$ cat src/rtl/vram_patgen.sv
// ---------------------------------------------------------------------------
// vram_patgen
//
// Write-side source for the LCD frame VRAM. In pass-through mode it forwards
// the video sampler's pixel writes to the VRAM write port with one registered
// cycle of latency. In pattern modes it sweeps a built-in test pattern over
// the whole WIDTH x HEIGHT frame, one pixel per clock, x inner / y outer.
// Mode changes are only taken at frame boundaries (frame_start pulses), so a
// sweep in progress always completes with the pattern it started with.
//
// Optional feature macro: PATGEN_ANIM_EN
//   defined   : the x coordinate used by the patterns is offset by a frame
//               counter and every frame boundary in DONE with a non-zero
//               mode re-sweeps, giving a scrolling image.
//   undefined : patterns use the plain x coordinate and DONE only re-sweeps
//               when the newly latched mode differs from the previous one.
//
// Ports
//   clk_12m      in   block clock, all logic on the rising edge
//   rstn         in   synchronous active-low reset
//   mode         in   requested mode: 0 pass, 1 solid, 2 vbars, 3 checker,
//                     4 vertical gradient, 5-7 blank
//   frame_start  in   one-cycle pulse per input frame
//   samp_we      in   sampler write strobe
//   samp_addr    in   sampler write address {y,x}
//   samp_data    in   sampler pixel
//   vram_we      out  VRAM write enable
//   vram_addr    out  VRAM write address {y,x}
//   vram_data    out  VRAM write data
//   busy         out  high on every sweep write cycle
//   sweep_done   out  one-cycle pulse with the last sweep write
// ---------------------------------------------------------------------------
module vram_patgen #(
  parameter int X_BITS    = 8,
  parameter int Y_BITS    = 8,
  parameter int WIDTH     = 160,
  parameter int HEIGHT    = 144,
  parameter int BPP       = 2,
  parameter int BAR_SHIFT = 4,
  parameter int CHK_SHIFT = 3
) (
  input  logic                     clk_12m,
  input  logic                     rstn,
  input  logic [2:0]               mode,
  input  logic                     frame_start,
  input  logic                     samp_we,
  input  logic [X_BITS+Y_BITS-1:0] samp_addr,
  input  logic [BPP-1:0]           samp_data,
  output logic                     vram_we,
  output logic [X_BITS+Y_BITS-1:0] vram_addr,
  output logic [BPP-1:0]           vram_data,
  output logic                     busy,
  output logic                     sweep_done
);

  // The row accumulator must hold up to HEIGHT-1 plus one step of 2**BPP
  // before it is folded back, which always fits in Y_BITS+BPP bits.
  localparam int                ACC_W    = Y_BITS + BPP;
  localparam logic [X_BITS-1:0] X_LAST   = X_BITS'(WIDTH - 1);
  localparam logic [Y_BITS-1:0] Y_LAST   = Y_BITS'(HEIGHT - 1);
  localparam logic [ACC_W-1:0]  ACC_STEP = ACC_W'(2 ** BPP);
  localparam logic [ACC_W-1:0]  ACC_WRAP = ACC_W'(HEIGHT);
  localparam logic [BPP-1:0]    LVL_MAX  = {BPP{1'b1}};

  typedef enum logic [1:0] {
    ST_PASS,
    ST_SWEEP,
    ST_DONE
  } state_t;

  state_t                   state;
  state_t                   state_n;
  logic [2:0]               mode_q;
  logic [2:0]               mode_q_n;
  logic                     pend;
  logic                     pend_n;
  logic [X_BITS-1:0]        x;
  logic [X_BITS-1:0]        x_n;
  logic [Y_BITS-1:0]        y;
  logic [Y_BITS-1:0]        y_n;
  logic [BPP-1:0]           level;
  logic [BPP-1:0]           level_n;
  logic [ACC_W-1:0]         acc;
  logic [ACC_W-1:0]         acc_n;
  logic [ACC_W-1:0]         acc_sum;
  logic                     we_n;
  logic                     busy_n;
  logic                     done_n;
  logic [X_BITS+Y_BITS-1:0] addr_n;
  logic [BPP-1:0]           data_n;
  logic [BPP-1:0]           pix;
  logic [X_BITS-1:0]        xp;
  logic                     resweep;
  logic                     last_x;
  logic                     last_y;

`ifdef PATGEN_ANIM_EN
  logic [X_BITS-1:0] frame_cnt;

  // Free-running frame counter that drives the scrolling offset. It counts
  // every frame boundary regardless of state and simply wraps.
  always_ff @(posedge clk_12m) begin
    if (!rstn) begin
      frame_cnt <= '0;
    end else if (frame_start) begin
      frame_cnt <= frame_cnt + 1'b1;
    end
  end

  assign xp      = x + frame_cnt;
  assign resweep = 1'b1;
`else
  assign xp      = x;
  assign resweep = (mode != mode_q);
`endif

  assign last_x  = (x == X_LAST);
  assign last_y  = (y == Y_LAST);
  assign acc_sum = acc + ACC_STEP;

  // Pattern generator: pure function of the latched mode, the (possibly
  // offset) x coordinate, y and the gradient level. Field extraction uses
  // shifts so the bit position is purely a parameter choice.
  always_comb begin
    pix = '0;
    case (mode_q)
      3'd1:    pix = LVL_MAX;
      3'd2:    pix = BPP'(xp >> BAR_SHIFT);
      3'd3:    pix = BPP'(xp >> CHK_SHIFT) ^ BPP'(y >> CHK_SHIFT);
      3'd4:    pix = level;
      default: pix = '0;
    endcase
  end

  // Next-state and next-output logic. Outputs are fully registered, so this
  // block decides what the write port will present after the coming edge.
  // In SWEEP the gradient level is stepped once per row with an accumulator
  // (level = floor(y * 2**BPP / HEIGHT)) so no divider is needed.
  always_comb begin
    state_n  = state;
    mode_q_n = mode_q;
    pend_n   = pend;
    x_n      = x;
    y_n      = y;
    level_n  = level;
    acc_n    = acc;
    we_n     = 1'b0;
    addr_n   = '0;
    data_n   = '0;
    busy_n   = 1'b0;
    done_n   = 1'b0;

    case (state)
      ST_PASS: begin
        we_n   = samp_we;
        addr_n = samp_addr;
        data_n = samp_data;
        if (frame_start && (mode != 3'd0)) begin
          mode_q_n = mode;
          state_n  = ST_SWEEP;
          x_n      = '0;
          y_n      = '0;
          level_n  = '0;
          acc_n    = '0;
        end
      end

      ST_SWEEP: begin
        we_n   = 1'b1;
        busy_n = 1'b1;
        addr_n = {y, x};
        data_n = pix;
        if (frame_start) begin
          pend_n = 1'b1;
        end
        if (last_x) begin
          x_n = '0;
          if (acc_sum >= ACC_WRAP) begin
            acc_n = acc_sum - ACC_WRAP;
            if (level != LVL_MAX) begin
              level_n = level + 1'b1;
            end
          end else begin
            acc_n = acc_sum;
          end
          if (last_y) begin
            y_n     = '0;
            done_n  = 1'b1;
            state_n = ST_DONE;
          end else begin
            y_n = y + 1'b1;
          end
        end else begin
          x_n = x + 1'b1;
        end
      end

      ST_DONE: begin
        if (frame_start || pend) begin
          pend_n   = 1'b0;
          mode_q_n = mode;
          if (mode == 3'd0) begin
            state_n = ST_PASS;
          end else if (resweep) begin
            state_n = ST_SWEEP;
            x_n     = '0;
            y_n     = '0;
            level_n = '0;
            acc_n   = '0;
          end
        end
      end

      default: begin
        state_n = ST_PASS;
      end
    endcase
  end

  // State, sweep position, gradient and output registers. Reset returns the
  // block to pass-through with every output low, even in the middle of a
  // sweep.
  always_ff @(posedge clk_12m) begin
    if (!rstn) begin
      state      <= ST_PASS;
      mode_q     <= '0;
      pend       <= 1'b0;
      x          <= '0;
      y          <= '0;
      level      <= '0;
      acc        <= '0;
      vram_we    <= 1'b0;
      vram_addr  <= '0;
      vram_data  <= '0;
      busy       <= 1'b0;
      sweep_done <= 1'b0;
    end else begin
      state      <= state_n;
      mode_q     <= mode_q_n;
      pend       <= pend_n;
      x          <= x_n;
      y          <= y_n;
      level      <= level_n;
      acc        <= acc_n;
      vram_we    <= we_n;
      vram_addr  <= addr_n;
      vram_data  <= data_n;
      busy       <= busy_n;
      sweep_done <= done_n;
    end
  end

endmodule
$ cat config.mk
export PLATFORM = ihp-sg13g2
export DESIGN_NAME = vram_patgen
export DESIGN_NICKNAME = d
export VERILOG_FILES = /design/src/rtl/vram_patgen.sv
export SDC_FILE = /design/constraint.sdc
export NUM_CORES = 1
export LEC_CHECK = 0
export BUFFER_PORTS_ARGS = -buffer_cell sg13g2_buf_2
export CORE_MARGIN = 20
export CORE_UTILIZATION = 56
export CTS_CLUSTER_SIZE = 7
export DETAILED_ROUTE_END_ITERATION = 8
export PLACE_DENSITY = 0.89
export RECOVER_POWER = 50
export REMOVE_ABC_BUFFERS = 1
export SYNTH_ARGS = -nofsm -noshare
export SYNTH_HDL_FRONTEND = slang
export SYNTH_SLANG_ARGS = --single-unit
export TNS_END_PERCENT = 20
$ cat constraint.sdc
create_clock -name clk_12m -period 3.4 [get_ports clk_12m]
set_clock_uncertainty 0.2 [all_clocks]
set_input_delay 0.51 -clock clk_12m [delete_from_list [all_inputs] [get_ports clk_12m]]
set_output_delay 0.51 -clock clk_12m [all_outputs]
set_load 0.05 [all_outputs]
=== Yosys cells after proc, flatten, opt, wreduce, memory -nomap -nowiden ===
Index checks and enable logic that the tools add are counted.

* Register bits: 55
* Bits of input ports: 25
* Output and inout port bits: 21
* Logic and storage cells: 97

* Add/sub/neg operators: 5
* Magnitude comparators: 1
* Equal/unequal tests: 20
* Mux-type cells: 43
* Bitwise gates (word level): 1
* Reduce and logical (&&, ||, !) cells: 15

{| class="wikitable"
|+ Operators with widths
! cell !! count
|-
| $mux W10 || 6
|-
| $mux W8 || 7
|-
| $pmux W8 S3 || 2
|-
| $pmux W16 S2 || 1
|-
| $pmux W10 S3 || 1
|-
| $mux W2 || 13
|-
| $ne A2 B2 Y1 const B || 10
|-
| $add A8 B1 Y8 const B || 2
|-
| $eq A8 B8 Y1 const B || 2
|-
| $pmux W2 S3 || 2
|-
| $add A10 B3 Y10 const B || 1
|-
| $ge A10 B8 Y1 const B || 1
|-
| $reduce_and A5 Y1 || 2
|-
| $sub A10 B8 Y10 const B || 1
|-
| $reduce_and A3 Y1 || 3
|-
| $pmux W2 S4 || 1
|-
| $reduce_and A8 Y1 || 1
|-
| $eq A3 B2 Y1 const B || 2
|-
| $mux W3 || 2
|-
| $pmux W3 S2 || 1
|-
| $reduce_and A6 Y1 || 1
|-
| $reduce_bool A3 Y1 || 2
|-
| $mux W1 || 4
|-
| $pmux W1 S2 || 2
|-
| 14 further kinds || 15
|}

=== Logic depth before layout (Yosys ltp) ===
Gate-level depths: netlist (run 1).

* Depth in word-level cells: 5
* Gate-level depth with buffers: 8

=== Least setup slack after synthesis (run 1) ===
Ideal clock, no wire load.

* Path kind: input to register
* Start: input port mode[0]
* End: register y[1]
* Setup time: 0.117 ns
* Arrival: 1.472 ns
* Required time: 3.083 ns
* Slack: 1.612 ns
* Stages on the path: 8
* Path buffers: 2
* Path through: or3_1 -> a221oi_1 -> buf_1 -> or3_1 -> buf_4 -> o21ai_1 -> o21ai_1 -> a21o_1

* Longest elaborated chain between the ends: 4
* Elaborated cells on any way between the ends: 8

{| class="wikitable"
|+ RTL lines
! what !! RTL line !! RTL
|-
| from (decl) || 44 || <nowiki>input logic [2:0] mode,</nowiki>
|-
| $reduce_bool A3 Y1 || 158 || <nowiki>if (frame_start && (mode != 3'd0)) begin</nowiki>
|-
| $logic_and A1 B1 Y1 || 158 ||
|-
| $ne A2 B2 Y1 (no line) || - ||
|-
| $reduce_and A6 Y1 (no line) * || - ||
|-
| to (signal assigned) || 242 || <nowiki>y <= y_n;</nowiki>
|-
| to (decl) || 79 || <nowiki>logic [Y_BITS-1:0] y;</nowiki>
|}

Mark *: on every way between the ends. The rest lies on a longest branch, timed or not.
A chain may end at the register's enable or synchronous reset.

=== Worst setup path after layout (run 1) ===
Same ends and word-level chain as after synthesis.

==> results_dict.tcl, run 1 <==
set metrics [dict create \
    overflow 0 \
    postCtsSetupBuffers 0 \
    clk_latency_ns 0.23 \
    postSynthCellCount 310 \
    yosysSeqAreaShare_pct 52.2 \
    fp.dieArea_um2 18000 \
    wire_per_inst_um 20.6 \
    drv_fanout 0 \
    synth_most_common_cell "dfrbpq_1" \
    diodes 0 \
    final_net_count 442 \
    cts_root_buffer "buf_4" \
    antenna_found_initial 0 \
    holdCritStartpoint "acc[9]" \
    nFillCells 434 \
    numPortBuffers 45 \
    die_height_um 134 \
    track_usage_pct 6.81 \
    final-setup-viol-count 0 \
    start_util_pct 58.5 \
    p_comb_share_pct 8.6 \
    drcViolationCount 0 \
    relSlewSlack_pct 82.5 \
    p_int_w 0.000994 \
    drt-total-wl_um 8630 \
    via_count 2425 \
    cts-hold-fix-buffers 0 \
    crit_arrival_ns 1.85 \
    synth_seq_cells 53 \
    startpoint "mode[0]" \
    drive_gt1_share_pct 8.61 \
    p_per_area_nw_per_um2 206 \
    rsz0062_at_grt "false" \
    clkPwrFrac_pct 18.8 \
    cts_tree "done" \
    power.switching_w 0.000207 \
    tightest_slew_ns 0.440 \
    synth_ff_type "dfrbpq_1" \
    syn_avg_cell_area_um2 16.0 \
    crit_fanout 8 \
    tns_ns 0 \
    synth_area_leaders "dfrbpq_1 (52%), a21oi_1 (7.7%), nand2_1 (6.4%)" \
    vias_per_cell 5.80 \
    ioPinCount 46 \
    hp-class "flip-flop to flip-flop" \
    finalInstanceArea_um2 5840 \
    hold_violations 0 \
    maxCapViolations 0 \
    cp.required_ns 3.32 \
    grt_pass1_wl_um 13900 \
    dp_hpwl_um 6790 \
    slew_viol_final 0 \
    crit-reg2reg-launch "state[0]" \
    cts-htree-levels 3 \
    drt_pass1_iterations 4 \
    dieWidth_um 134 \
    synthDistinctLibCells 30 \
    rows 24 \
    coreArea_um2 8490 \
    swShare_pct 17.2 \
    crit_type "primary input to flip-flop" \
    syn-cell-area_um2 4970 \
    grt_pass1_vias 2291 \
    grt_max_degree 9 \
    taps 0 \
    seqPwrFrac_pct 72.6 \
    cts_buffer_depth 2 \
    drt_first_iter_violations 161 \
    numClockSinks 53 \
    finish.utilization_pct 68.8 \
    dpl-instance-area_um2 5730 \
    peakVddDrop_uv 1340 \
    fin_hold_ws_ns 0.123 \
    cts_resized 0 \
    place_congestion 0.465 \
    max_freq_mhz 516 \
    synth_top_area_cell "dfrbpq_1" \
    period_minus_slack_ns 1.94 \
    synth_common_cells "dfrbpq_1 (53), nand2_1 (44), a21oi_1 (42)" \
    synth_warnings 1 \
    antenna_left 0 \
    end_kind "flip-flop" \
    numCtsBuffers 9 \
    leakage_nw 186 \
    status "complete, no violations" \
    crit_path_start_kind "primary input" \
    synth_top_area_share_pct 52.2 \
    area.growth.synth_to_final_pct 17.5 \
    min_period_over_period_pct 57.0 \
    clk_pin_slew_worst_paths_ns 0.05 \
]
## worst max-delay path, stage by stage
cell and delay [ns]:
buf_2 0.07, or3_1 0.18, a221oi_1 0.40, or3_1 0.28
o21ai_1 0.22, o21ai_1 0.08, a21o_1 0.12
## power by group through the flow
| stage | clock [W] | combinational (W) | sequential (W) |
|---|---|---|---|
| finish | 0.000225 | 0.000103 | 0.000872 |
| detailed placement | 0 | 0.000106 | 0.000883 |
| global placement | 0 | 0.000103 | 0.000883 |
| CTS | 0.000233 | 0.000106 | 0.000872 |
| global route | 0.000251 | 0.000114 | 0.000872 |
| floorplan | 0 | 0.0000432 | 0.000907 |
## routing by layer
metal / wire length (um) / global-route usage, % / part of all wire [%] / up-vias
Metal5: 0 / 0 / 0 / -
Metal4: 419 / 0.107 / 4.9 / 0
Metal3: 3720 / 10.3 / 43 / 86
Metal2: 4490 / 17.8 / 52 / 1063
Metal1: - / - / - / 1276
## cells by family (layout without fill, tap and decap cells)
kind of cell	count (synthesis)	in the layout	synth area share, %
compound gates	76	76	14.9
mux	3	3	1.10
flops	53	53	52.2
other cells	1	53	0.146
simple gates	136	136	24.2
buf+inv	29	85	3.98
xor+xnor	12	12	3.51
## placed cells by master, fill, tap and decap left out, types with 3 or more instances in the layout
cell      count
buf_2        23
dfrbpq_1     53
inv_1        18
o21ai_1      20
and3_1        3
a221oi_1      4
tiehi        53
buf_1        35
a21oi_1      42
a22oi_1       5
and2_1        5
a21o_1        5
nor2_1       27
xor2_1        8
mux2_1        3
or2_1         3
nand3_1      14
nor4_1        3
nor3_1        9
nand3b_1      3
xnor2_1       4
or3_1         7
nand4_1       8
buf_4         9
nand2_1      44
## worst paths after layout
kind / end / slack (ns) / cells past startpoint
min reg2reg: acc[9] / 0.12 / 2
max reg2reg: y[1] / 1.63 / 7
max: y[1] / 1.46 / 7
min: acc[9] / 0.12 / 2
## area by class of cell
cell class | count | area, um^2 | area share [%]
Clock inverter | 3 | 16.3 | 0.280
Tie cell | 53 | 385 | 6.59
Sequential cell | 53 | 2600 | 44.5
Multi-Input combinational cell | 227 | 2170 | 37.1
Inverter | 15 | 81.6 | 1.40
Timing Repair Buffer | 58 | 463 | 7.92
Clock buffer | 9 | 131 | 2.24
## flip-flops by register name (all words and copies together), names as in the netlist
name and count:
vram_we 1, mode_q 3, acc 8, vram_addr 16, sweep_done 1, level 2, y 8, state 2
x 8, pend 1, busy 1, vram_data 2
## stage by stage
step	power [W]	worst slack [ns]	cells
after floorplan	0.000950	1.50	348
after global placement	0.000986	1.30	406
after CTS	0.00121	1.49	418
final	0.00120	1.46	418
after global routing	0.00124	1.36	418
after detailed placement	0.000989	1.24	406
Power figures use the tool's default switching activity.
==> run 2, diff against run 1 <==
==> constraint.sdc (replaced) <==
create_clock -name clk_12m -period 1.9 [get_ports clk_12m]
set_clock_uncertainty 0.2 [all_clocks]
set_input_delay 0.285 -clock clk_12m [delete_from_list [all_inputs] [get_ports clk_12m]]
set_output_delay 0.285 -clock clk_12m [all_outputs]
set_load 0.05 [all_outputs]
==> run 2 against run 1 <==
Clock power is 77% higher. Register-to-register slack lost 1.5 ns. Final area increased by 0.78%. Largest cell class unchanged. Combinational power up 84%.
==> results_dict.tcl, run 2 (same netlist as run 1, synthesis figures left out) <==
set metrics [dict create \
    p_per_area_nw_per_um2 365 \
    p_comb_share_pct 8.8 \
    crit_arrival_ns 1.64 \
    track_usage_pct 7.19 \
    slew_viol_final 0 \
    via_count 2459 \
    cts_buffer_depth 2 \
    min_period_over_period_pct 90.9 \
    cts-hold-fix-buffers 0 \
    end_kind "flip-flop" \
    fp.dieArea_um2 18000 \
    dieWidth_um 134 \
    hold_violations 0 \
    r2r_slack_ns 0.17 \
    final_cell_mix "dfrbpq_1 (53), tiehi (53), nand2_1 (44), a21oi_1 (42), buf_1 (40)" \
    cts_tree "done" \
    regMostFlops "vram_addr" \
    drt_pass1_iterations 4 \
    hp-class "primary input to flip-flop" \
    crit_path_end "acc[2]" \
    wire_per_inst_um 21.3 \
    p_int_w 0.00178 \
    final-setup-viol-count 0 \
    tightest_slew_ns 0.318 \
    leakage_nw 183 \
    r2r_end "acc[2]" \
    die_height_um 134 \
    power.switching_w 0.000369 \
    vias_per_cell 5.80 \
    largest_register_ffs 16 \
    rows 24 \
    place_congestion 0.463 \
    period_minus_slack_ns 1.73 \
    seqPwrFrac_pct 72.6 \
    tns_ns 0 \
    numClockSinks 53 \
    overflow 0 \
    antenna_found_initial 0 \
    fin_hold_ws_ns 0.0308 \
    cp.required_ns 1.82 \
    postCtsSetupBuffers 0 \
    numPortBuffers 45 \
    crit_fanout 7 \
    drcViolationCount 0 \
    coreArea_um2 8490 \
    crit_path_start_kind "flip-flop" \
    finalInstanceArea_um2 5890 \
    swShare_pct 17.2 \
    grt_max_degree 9 \
    grt_pass1_wl_um 14700 \
    clk_pin_slew_worst_paths_ns 0.05 \
    antenna_left 0 \
    drt-total-wl_um 9020 \
    startpoint "x[1]" \
    clk_latency_ns 0.23 \
    start_util_pct 58.5 \
    clkPwrFrac_pct 18.6 \
    maxCapViolations 0 \
    crit-reg2reg-launch "x[1]" \
    max_freq_mhz 579 \
    relSlewSlack_pct 87.3 \
    drive_gt1_share_pct 8.73 \
    cts_root_buffer "buf_4" \
    diodes 0 \
    cts-htree-levels 3 \
    ioPinCount 46 \
    drv_fanout 0 \
    reg2reg_depth 7 \
    area.growth.synth_to_final_pct 18.4 \
    numCtsBuffers 9 \
    grt_pass1_vias 2446 \
    crit_type "flip-flop to flip-flop" \
    drt_first_iter_violations 125 \
    final_net_count 448 \
    dp_hpwl_um 7210 \
    dpl-instance-area_um2 5780 \
    rsz0062_at_grt "false" \
    taps 0 \
    status "complete, no violations" \
    cts_resized 0 \
    peakVddDrop_uv 4090 \
]
run 2: changes by cell type in the layout (fill, tap and decap cells not counted), sizes merged:
cell / before / now
buf: 67 / 73
run 2: worst min path at each step:
stage	from	to	slack, ns	depth (start not counted)
after CTS	samp_addr[15]	vram_addr[15]	0.01	3
after global routing	samp_addr[4]	vram_addr[4]	0.01	3
after global placement	acc[9]	acc[9]	0.1	2
after detailed placement	level[1]	level[1]	0.11	2
after floorplan	acc[9]	acc[9]	0.08	2
final	samp_addr[0]	vram_addr[0]	0.03	3
run 2: layout make-up:
class                      instances  area (um^2)
sequential                        53         2600
timing repair buffer              64          508
clock inverter                     3         16.3
multi-input combinational        227         2170
inverter                          15         81.6
tie                               53          385
fill                             427         2610
clock buffer                       9          131
run 2: power by group through the flow:
stage	combinational, W	sequential [W]	clock (W)
detailed placement	0.000193	0.00158	0
CTS	0.000193	0.00156	0.000417
global placement	0.000189	0.00158	0
floorplan	0.0000773	0.00162	0
finish	0.000190	0.00156	0.000399
global route	0.000210	0.00156	0.000444
run 2: critical path: stages, from the launching register on:
cell and delay [ns]:
dfrbpq_1 0.25, and4_1 0.23, nand4_1 0.28, nand2_1 0.18
nand2_2 0.15, buf_1 0.13, nor3_1 0.11, a21o_1 0.09
run 2: metal layers:
metal	up-vias	part of all wire [%]	global-route usage [%]	routed length, um
Metal1	1295	-	-	-
Metal3	63	42	10.8	3830
Metal4	0	3.4	0.400	309
Metal2	1101	54	18.6	4880
Metal5	-	0	0	0
run 2: metrics by stage:
step                util [%]  total power (W)  cells  worst slack [ns]
finish                  69.3          0.00215    424             0.173
global placement        68.0          0.00177    412             0.223
CTS                     69.8          0.00217    424             0.181
floorplan                  -          0.00170    348             0.141
detailed placement      68.0          0.00177    412             0.141
global route            69.3          0.00221    424            0.0480
